### config.mk
export PLATFORM = asap7
export DESIGN_NAME = alu_result_skid
export DESIGN_NICKNAME = d
export VERILOG_FILES = /design/src/rtl/alu_pkg.sv /design/src/rtl/alu_result_flags.sv /design/src/rtl/alu_result_skid.sv
export SDC_FILE = /design/constraint.sdc
export NUM_CORES = 1
export LEC_CHECK = 0
export BUFFER_PORTS_ARGS = -buffer_cell BUFx4_ASAP7_75t_R
export CAP_MARGIN = 20
export CORE_ASPECT_RATIO = 2
export CORE_UTILIZATION = 50
export CORNER = BC
export DETAILED_ROUTE_END_ITERATION = 8
export PLACE_DENSITY = 0.79
export SYNTH_ARGS = -nofsm -noshare
export SYNTH_HDL_FRONTEND = slang
export SYNTH_HIERARCHICAL = 1
export SYNTH_MINIMUM_KEEP_SIZE = 0
export SYNTH_SLANG_ARGS = --single-unit
### constraint.sdc
# times in ps, capacitances in fF
create_clock -name clk -period 310 [get_ports clk]
set_clock_uncertainty 5 [all_clocks]
set_input_delay 15.5 -clock clk [delete_from_list [all_inputs] [get_ports clk]]
set_output_delay 15.5 -clock clk [all_outputs]
set_load 3 [all_outputs]
### src/rtl/alu_pkg.sv
// alu_pkg: shared ALU widths, select codes and skid occupancy states
package alu_pkg;
  localparam int DATA_W = 32;
  localparam int CH_W = 3;
  localparam logic [CH_W-1:0] CH_IN0 = 3'd0;
  localparam logic [CH_W-1:0] CH_IN1 = 3'd1;
  localparam logic [CH_W-1:0] CH_IN2 = 3'd2;
  localparam logic [CH_W-1:0] CH_IN3 = 3'd3;
  localparam logic [CH_W-1:0] CH_IN4 = 3'd4;
  localparam logic [CH_W-1:0] CH_IN5 = 3'd5;
  localparam logic [CH_W-1:0] CH_IN6 = 3'd6;
  localparam logic [CH_W-1:0] CH_IN7 = 3'd7;
  typedef enum logic [1:0] {EMPTY = 2'd0, ONE = 2'd1, TWO = 2'd2} occ_t;
endpackage

### src/rtl/alu_result_flags.sv
// alu_result_flags: combinational zero/negative flags of a W-bit word
//   i_data [W-1:0] in; o_zero = (i_data == 0); o_neg = i_data MSB
module alu_result_flags #(
  parameter int W = 32
) (
  input  logic [W-1:0] i_data,
  output logic         o_zero,
  output logic         o_neg
);
  assign o_zero = ~|i_data;
  assign o_neg = i_data[W-1];
endmodule

### src/rtl/alu_result_skid.sv
// alu_result_skid: registered result stage with 2-entry skid buffer and registered in_ready
//   in_valid/in_ready/in_data/in_ch: producer side (mux output + select code)
//   out_valid/out_ready/out/out_ch/out_zero/out_neg: writeback consumer side
//   ALU_RESULT_STALL_CNT_EN adds stall_cnt[15:0], saturating count of stalled output cycles
module alu_result_skid #(
  parameter int DATA_W = alu_pkg::DATA_W,
  parameter int CH_W = alu_pkg::CH_W
) (
  input  logic              clk,
  input  logic              rst_n,
  input  logic              in_valid,
  output logic              in_ready,
  input  logic [DATA_W-1:0] in_data,
  input  logic [CH_W-1:0]   in_ch,
  output logic              out_valid,
  input  logic              out_ready,
  output logic [DATA_W-1:0] out,
  output logic [CH_W-1:0]   out_ch,
  output logic              out_zero,
  output logic              out_neg
`ifdef ALU_RESULT_STALL_CNT_EN
  ,output logic [15:0]      stall_cnt
`endif
);
  import alu_pkg::occ_t;
  import alu_pkg::EMPTY;
  import alu_pkg::ONE;
  import alu_pkg::TWO;
  occ_t r_state, w_next;
  logic r_in_ready;
  logic [DATA_W-1:0] r_out, r_skid_data, w_src_data;
  logic [CH_W-1:0] r_out_ch, r_skid_ch, w_src_ch;
  logic r_zero, r_neg, w_zero, w_neg;
  logic w_acc, w_drain, w_load_main, w_load_skid;
  assign w_acc = in_valid && r_in_ready;
  assign w_drain = out_valid && out_ready;
  always_comb begin
    w_next = r_state;
    w_load_main = 1'b0;
    w_load_skid = 1'b0;
    case (r_state)
      EMPTY: begin
        w_next = w_acc ? ONE : EMPTY;
        w_load_main = w_acc;
      end
      ONE: begin
        w_next = (w_acc && !w_drain) ? TWO : (!w_acc && w_drain) ? EMPTY : ONE;
        w_load_main = w_acc && w_drain;
        w_load_skid = w_acc && !w_drain;
      end
      TWO: begin
        w_next = w_drain ? ONE : TWO;
        w_load_main = w_drain;
      end
      default: w_next = EMPTY;
    endcase
  end
  // In TWO the main reg refills from the skid entry; otherwise straight from the mux
  assign w_src_data = (r_state == TWO) ? r_skid_data : in_data;
  assign w_src_ch = (r_state == TWO) ? r_skid_ch : in_ch;
  alu_result_flags #(.W(DATA_W)) u_flags (
    .i_data(w_src_data),
    .o_zero(w_zero),
    .o_neg(w_neg)
  );
  always_ff @(posedge clk or negedge rst_n) begin
    if (!rst_n) begin
      r_state <= EMPTY;
      r_in_ready <= 1'b1;
    end else begin
      r_state <= w_next;
      r_in_ready <= (w_next != TWO);
    end
  end
  always_ff @(posedge clk or negedge rst_n) begin
    if (!rst_n) begin
      r_out <= '0;
      r_out_ch <= '0;
      r_zero <= 1'b1;
      r_neg <= 1'b0;
      r_skid_data <= '0;
      r_skid_ch <= '0;
    end else begin
      if (w_load_main) begin
        r_out <= w_src_data;
        r_out_ch <= w_src_ch;
        r_zero <= w_zero;
        r_neg <= w_neg;
      end
      if (w_load_skid) begin
        r_skid_data <= in_data;
        r_skid_ch <= in_ch;
      end
    end
  end
  assign in_ready = r_in_ready;
  assign out_valid = (r_state != EMPTY);
  assign out = r_out;
  assign out_ch = r_out_ch;
  assign out_zero = r_zero;
  assign out_neg = r_neg;
`ifdef ALU_RESULT_STALL_CNT_EN
  logic [15:0] r_stall_cnt;
  always_ff @(posedge clk or negedge rst_n) begin
    if (!rst_n) r_stall_cnt <= '0;
    else if (out_valid && !out_ready && r_stall_cnt != 16'hFFFF) r_stall_cnt <= r_stall_cnt + 16'd1;
  end
  assign stall_cnt = r_stall_cnt;
`endif
endmodule
=== Yosys cells after proc, flatten, opt, wreduce, memory -nomap -nowiden ===
Index checks and enable logic that the tools add are counted.

* Flip-flop bits (word level): 75
* Latch bits: 0
* Bits in writable memories: 0
* Bits in read-only memories: 0
* Memories kept: 0

* Add/subtract/negate cells: 0
* $mul: 0
* Divide/modulo/power cells: 0
* $lt $le $gt $ge: 0
* Equal/unequal tests: 3
* Shifts and indexed selects: 0
* Multiplexer cells: 9
* Bitwise gates (word level): 0
* Reductions and logical operators: 11

{| class="wikitable"
|+ Operator list
! kind !! number
|-
| $mux W32 || 1
|-
| $reduce_or A32 Y1 || 1
|-
| $pmux W2 S3 || 1
|-
| $logic_and A1 B1 Y1 || 5
|-
| $mux W2 || 2
|-
| $logic_not A1 Y1 || 3
|-
| $mux W1 || 3
|-
| $mux W3 || 1
|-
| $pmux W1 S3 || 1
|-
| $eq A2 B1 Y1 const B || 1
|-
| $eq A2 B2 Y1 const B || 1
|-
| $logic_not A2 Y1 || 1
|-
| $ne A2 B2 Y1 const B || 1
|-
| $reduce_bool A2 Y1 || 1
|}

=== Longest topological paths before layout ===
Gate-level depths: netlist of the first run.

* Depth in word-level cells: 7
* Gate-level depth with buffers: 11
* Depth with buffers taken out: 9

=== By module ===
The synthesis of the first run kept the hierarchy.

{| class="wikitable"
|+ By module, submodules not included
! module !! times used !! cells each !! area each (sq um)
|-
| alu_result_skid || 1 || 406 || 56.789
|-
| alu_result_flags || 1 || 14 || 1.341
|}

=== Worst setup path after synthesis of the first run ===
Ideal clock, no wire load.

* Path kind: register to register
* Start: register r_state[1]
* End: register r_zero (netlist: out_zero)
* Setup time: 14.8 ps
* Arrival: 245.3 ps
* Data required time: 290.2 ps
* Path slack: 44.9 ps
* Stages on the path, launching flop included: 12
* Buffers on the path: 2
* Period minus slack after synthesis: 265.1 ps
* Cells stage by stage: DFFASRHQNx1 INVx2 NAND2x1 BUFx2 BUFx2 NOR2x1 AO21x1 OR4x1 NOR2x1 AND4x1 OA21x2 AO21x1

* Longest elaborated chain between the ends: 4

{| class="wikitable"
|+ Ends and longest elaborated chain
! what !! line !! RTL
|-
| start: declaration || alu_result_skid.sv:29 || <nowiki>occ_t r_state, w_next;</nowiki>
|-
| start signal: assignment || alu_result_skid.sv:71 || <nowiki>r_state <= w_next;</nowiki>
|-
| $eq A2 B2 Y1 || alu_result_skid.sv:59 || <nowiki>assign w_src_data = (r_state == TWO) ? r_skid_data : in_data;</nowiki>
|-
| $mux W32 || alu_result_skid.sv:59 ||
|-
| via w_src_data[15] || alu_result_skid.sv:31 || <nowiki>logic [DATA_W-1:0] r_out, r_skid_data, w_src_data;</nowiki>
|-
| $reduce_or A32 Y1 || alu_result_flags.sv:10 || <nowiki>assign o_zero = ~|i_data;</nowiki>
|-
| $logic_not A1 Y1 || alu_result_flags.sv:10 ||
|-
| via w_zero || alu_result_skid.sv:33 || <nowiki>logic r_zero, r_neg, w_zero, w_neg;</nowiki>
|-
| end signal: assignment || alu_result_skid.sv:87 || <nowiki>r_zero <= w_zero;</nowiki>
|-
| end: declaration || alu_result_skid.sv:33 ||
|}

The timed path passes the listed nets, and every way through them passes these cells.
A chain may end at the register's enable or synchronous reset.

=== Worst setup path in the final report of the first run ===
Same ends and word-level chain as after synthesis.

==> qor.txt, run 1 <==
Synth cell types = 24
Logic pwr share = 42.6%
IO buf count = 77
Synth area leaders = DFFASRHQNx1 (49%), AO21x1 (11%), NOR2x1 (11%)
DIE AREA = 166 um2
RSZ-0062 raised after global routing = no
Most common cell after layout, fill and taps aside = BUFx4
Largest net degree at the start of global routing = 76
Sink Count = 75
Final total power = 1.80 mW
Setup crit end kind = flip-flop
Later-pin clock latency in the skew report = 48 ps
Largest area contributor in the netlist = DFFASRHQNx1
Remaining antenna violation count after routing = 0
Mean Syn Cell Area = 0.138 um2
Worst VDD drop = 4130 uV
Vias per inst = 6.24
Root buffer selected by CTS = BUFx4
Number of synthesized register bits = 75
Reg-to-Reg Start = r_state[1]$_DFF_PN0_
Hold Slack = -1.97 ps
Fin. Hold Viols = 4
Clock power frac = 13.2%
Internal power = 1.13 mW
CTS Buffer Depth = 2
H-tree depth = 3
Slew margin rel. = 49.2%
Hpwl dp = 812 um
CP max stage cell = DFFASRHQNx1
CTS Buf Count = 9
GR Util All Layers = 9.48%
CP Cell Sequence = INVx2 > NAND2x2 > BUFx6f > NOR2x1 > AO21x1 > OR4x1 > NOR2x1 > AND4x1 > OA21x2 > AO21x1
Drt drc = 0
Hold Path Class = input port to asynchronous set/reset pin
Initial DRT Pass Iterations = 3
Power density over the cells = 23300 nW/um2
Static leakage = 35.7 nW
Footprint of the multi-input gates = 23.4 um2
Overflow after GRT = 0
CP required = 339 ps
Initial Util = 50.9%
Setup TNS = 0 ps
Reg clk slew, reported paths = 17 ps
CP max stage delay = 59 ps
Fmax = 3740 MHz
WL final = 1.23 mm
CTS tree = done
Total core area = 114 um2
Share of layout cells above drive strength 1 = 29.7%
Net load switching power = 671 uW
Final Instance Area = 77.3 um2
Row count = 56
Slew Limit Fails = 0
Critical path type = flip-flop to flip-flop
Synthesis-to-finish area growth = 32.9%
Ports = 78
Antenna fix cells = 0
Layout fillers = 577
Setup crit start = r_state[1]$_DFF_PN0_
Die height = 17.2 um
Final net count = 670
Minimum clock period = 267 ps
Routed vias = 4669
WL/cell = 1.64 um
Net Sw Frac = 37.4%
Die Wd = 9.62 um
Iter 0 DRT Violations = 75
Sequential share of power = 44.2%
Tcrit/Tclk final = 86.2%
CP Launch Type = flip-flop
Status = finished with violations
Mapped Area = 58.1 um2
Most frequent cells in the layout = BUFx4 (86), BUFx2 (75), DFFASRHQNx1 (75), TIEHIx1 (75), INVx1 (73)
Placement Cell Area = 70.3 um2
Worst slew pin tran = 163 ps
Final setup viols = 0
CP arrival = 296 ps
Yosys warning total = 33
First-pass GRT wire length = 2.03 mm
Hold buffer count at cts = 73
Failing checks = negative hold slack
Max-cap viol count = 0
Post-synth top area share = 48.9%
Register area = 28.4 um2
Synth Flop Type = DFFASRHQNx1
Gpl congestion = 0.548
Ys async rst share = 100%
Worst-path fanout max = 41
Mapped Cells = 420
Postcts setup bufs = 0
Number of global-route vias before repair = 4459
Seq/Total Area, Yosys = 48.9%
CTS resizes = 0
==> cell usage after synthesis, types with 2 or more instances <==
cell and number:
AO32x1 33, INVx2 2, BUFx12f 3, BUFx6f 2, AND4x1 2, OR3x2 2, OR4x1 9, NAND2x1 4
BUFx3 5, DFFASRHQNx1 75, AO21x1 71, AOI21x1 33, INVx1 73, OA211x2 2, BUFx2 20, OA21x2 5
NOR2x1 71, AND3x1 2
==> metrics by stage <==
stage	worst slack, ps	utilization, %	cells
6_report	42.9	67.6	748
5_1_grt	37.3	67.6	748
4_1_cts	49.2	67.6	748
3_5_place_dp	52.4	61.5	659
3_3_place_gp	54.2	61.5	659
2_1_floorplan	44.9	-	494
==> kinds of logic after synthesis <==
kind of cell | Yosys count | share of synthesized area, %
AOI/OAI and AO/OA | 144 | 25.2
buffers and inverters | 105 | 10.8
DFF | 75 | 48.9
other | 1 | 0.0752
and+or+nand+nor | 95 | 15.0
==> area by class of cell <==
| class | count | area share [%] |
|---|---|---|
| Clock buffer | 12 | 1.68 |
| Timing Repair Buffer | 156 | 18.0 |
| Multi-Input combinational cell | 239 | 30.3 |
| Inverter | 75 | 4.28 |
| Sequential cell | 75 | 36.8 |
| Clock inverter | 4 | 0.377 |
| Tap cell | 112 | 4.23 |
| Tie cell | 75 | 4.25 |
==> power by group through the flow <==
stage	Combinational (mW)	Sequential, mW	Clock [mW]
3_5_place_dp	0.745	0.804	0
6_report	0.765	0.795	0.237
2_1_floorplan	0.554	0.778	0
5_1_grt	0.798	0.805	0.248
3_3_place_gp	0.737	0.801	0
4_1_cts	0.769	0.793	0.239
==> worst max-delay path: cells and delay by family, from the launching register on <==
family                 cells  cell delay, ps
AO/OA/AOI/OAI              3              44
buffers and inverters      2              45
AND/OR/NAND/NOR            5              88
flip-flops                 1              59
==> final timing paths <==
kind | end | slack (ps) | cells after the start
worst min register to register | out[22]$_DFFE_PN0P_ | 34 | 1
worst min-delay path | r_skid_ch[0]$_DFFE_PN0P_ | -2 | 2
max in group asynchronous | in_ready$_DFF_PN1_ | 242 | 2
min in group clk | r_skid_data[3]$_DFFE_PN0P_ | 4 | 4
worst max-delay path | out_zero$_DFFE_PN1P_ | 43 | 10
worst max register to register | out_zero$_DFFE_PN1P_ | 43 | 10
==> flip-flops by register name (all words and copies together) (netlist names) <==
register	cells
out	32
r_skid_data	32
out_ch	3
r_skid_ch	3
r_state	2
in_ready	1
out_neg	1
out_zero	1
==> metal layers <==
layer | up-vias | wire, um | GRT usage [%]
M2 | 2531 | 397 | 20.2
M3 | 345 | 653 | 20.0
M5 | 0 | 35 | 2.92
M4 | 45 | 141 | 3.23
M1 | 1748 | - | -
M6 | 0 | 0 | 0
M7 | - | 0 | 0
No activity file was read; power rests on OpenSTA's default activity.
==> run 2, diff against run 1 <==
- CTS_BUF_LIST: default -> BUFx4_ASAP7_75t_R BUFx8_ASAP7_75t_R
==> qor.txt, run 2 (synthesis gave the netlist of run 1 again) <==
DR top layer = M5
Most common cell after layout, fill and taps aside = BUFx4
RSZ-0062 raised after global routing = no
Post-Route Utilization = 67.5% (-0.10 points)
Static leakage = 35.5 nW (-0.37%)
Worst-path fanout max = 41 (unchanged)
CTS Buf Count = 9 (unchanged)
Total core area = 114 um2 (unchanged)
Worst VDD drop = 4130 uV (about the same)
Initial Util = 50.9% (unchanged)
Number of global-route vias before repair = 4458 (-0.022%)
Synthesis-to-finish area growth = 32.7%
DIE AREA = 166 um2 (unchanged)
Later-pin clock latency in the skew report = 48 ps (about the same)
CTS Buffer Depth = 2 (unchanged)
Vias per inst = 6.13 (-1.9%)
Root buffer selected by CTS = BUFx4
Die Wd = 9.62 um (unchanged)
CTS tree = done
Row count = 56 (unchanged)
M3 WL = 654 um (+0.15%)
Fmax = 3740 MHz (-0.23%)
Initial DRT Pass Iterations = 3 (unchanged)
Iter 0 DRT Violations = 54 (-28%)
Hold Slack = -0.504 ps (+1.46 ps)
Remaining antenna violation count after routing = 0 (unchanged)
Share of layout cells above drive strength 1 = 29.7% (unchanged)
Post-Layout Cell Count = 748 (unchanged)
Reg2reg end = out_zero$_DFFE_PN1P_
Largest net degree at the start of global routing = 76 (unchanged)
Slew margin rel. = 48.8% (-0.40 points)
Postcts setup bufs = 0 (unchanged)
H-tree depth = 3 (unchanged)
Status = finished with violations
WL final = 1.22 mm (-0.57%)
Dpl cells = 659 (unchanged)
CP required = 339 ps (about the same)
CTS resizes = 0 (unchanged)
Final setup viols = 0 (unchanged)
Die height = 17.2 um (unchanged)
WL/cell = 1.63 um (-0.57%)
Gpl congestion = 0.548 (unchanged)
GR Util All Layers = 9.47% (about the same)
First-pass GRT wire length = 2.03 mm (about the same)
CP Launch Type = flip-flop
Ports = 78 (unchanged)
Setup crit end kind = flip-flop
Reg2Reg Setup Slack = 42 ps (about the same)
Worst slew pin tran = 164 ps (+1.29 ps)
Hold buffer count at cts = 73 (unchanged)
Routed vias = 4582 (-1.9%)
R2R depth = 10 (unchanged)
M4 WL = 142 um (+0.71%)
Most frequent cells in the layout = BUFx4 (88), DFFASRHQNx1 (75), TIEHIx1 (75)
Slew Limit Fails = 0 (unchanged)
Drt drc = 0 (unchanged)
Critical path type = flip-flop to flip-flop
Antenna fix cells = 0 (unchanged)
Setup TNS = 0 ps (unchanged)
Reg clk slew, reported paths = 17 ps (about the same)
Reg-to-Reg Start = r_state[1]$_DFF_PN0_
IO buf count = 77 (unchanged)
Fin. Hold Viols = 2 (-2)
CP arrival = 297 ps (about the same)
Minimum clock period = 268 ps (+0.623 ps)
Layout fillers = 576 (-0.17%)
Power density over the cells = 23100 nW/um2 (-0.62%)
Failing checks = negative hold slack
Max-cap viol count = 0 (unchanged)
WL M2 = 389 um (-2.0%)
Tcrit/Tclk final = 86.4% (+0.20 points)
Hpwl dp = 812 um (unchanged)
Hold Path Class = input port to asynchronous set/reset pin
Final net count = 670 (unchanged)
Sink Count = 75 (unchanged)
Overflow after GRT = 0 (unchanged)
## run 2: changes by cell type in the layout (fill, tap and decap cells not counted), sizes merged
cell,previous run,this run
BUF,168,167
INV,79,80
## run 2: metrics by stage
stage / hold slack [ps] / instance area [um2] / total power [mW] / setup slack (ps)
floorplan: -15.3 / 61.4 / 1.33 / 44.9
global placement: 27.1 / 70.3 / 1.54 / 54.2
global route: 2.79 / 77.1 / 1.84 / 37.2
finish: -0.504 / 77.1 / 1.78 / 42.3
CTS: 0.817 / 77.1 / 1.79 / 49.2
detailed placement: 27.0 / 70.3 / 1.55 / 52.4
## run 2: cell type report
type                    instances  area [um2]  share of cell area [%]
clock inverters                 5       0.350                   0.454
clock buffers                  11        1.12                    1.46
inverters                      75        3.31                    4.29
repair buffers                156        13.9                    18.1
multi-input cells             239        23.4                    30.4
tie cells                      75        3.28                    4.25
well taps                     112        3.27                    4.23
flip-flops and latches         75        28.4                    36.9
## run 2: how the worst max path moves through the flow
stage / start / slack (ps) / cells after the start / to
2_1_floorplan: r_state[1]$_DFF_PN0_ / 45 / 11 / out_zero$_DFFE_PN1P_
3_3_place_gp: r_state[1]$_DFF_PN0_ / 54 / 10 / out_zero$_DFFE_PN1P_
3_5_place_dp: r_state[1]$_DFF_PN0_ / 52 / 10 / out_zero$_DFFE_PN1P_
4_1_cts: r_state[1]$_DFF_PN0_ / 49 / 10 / out_zero$_DFFE_PN1P_
5_1_grt: r_state[1]$_DFF_PN0_ / 37 / 10 / out_zero$_DFFE_PN1P_
6_report: r_state[1]$_DFF_PN0_ / 42 / 10 / out_zero$_DFFE_PN1P_
## run 2: critical path, cell delays in order (launching register included)
cell and delay [ps]:
DFFASRHQNx1 58, INVx2 17, NAND2x2 17, BUFx6f 27, NOR2x1 13, AO21x1 17
OR4x1 28, NOR2x1 8, AND4x1 21, OA21x2 16, AO21x1 11
## run 2: report_power, final
group          leakage (nW)  internal, mW  total, mW  switching, mW
registers              8.89         0.624      0.794          0.170
clock network          1.07        0.0921      0.224          0.132
logic                  25.6         0.396      0.764          0.368
total                  35.5          1.11       1.78          0.671
## run 2: routing by layer
layer  GRT usage (%)  up-vias
M1                 -     1748
M2              20.2     2472
M3              20.2      320
M4              3.15       42
M5              2.84        0
M6                 0        0
M7                 0        -
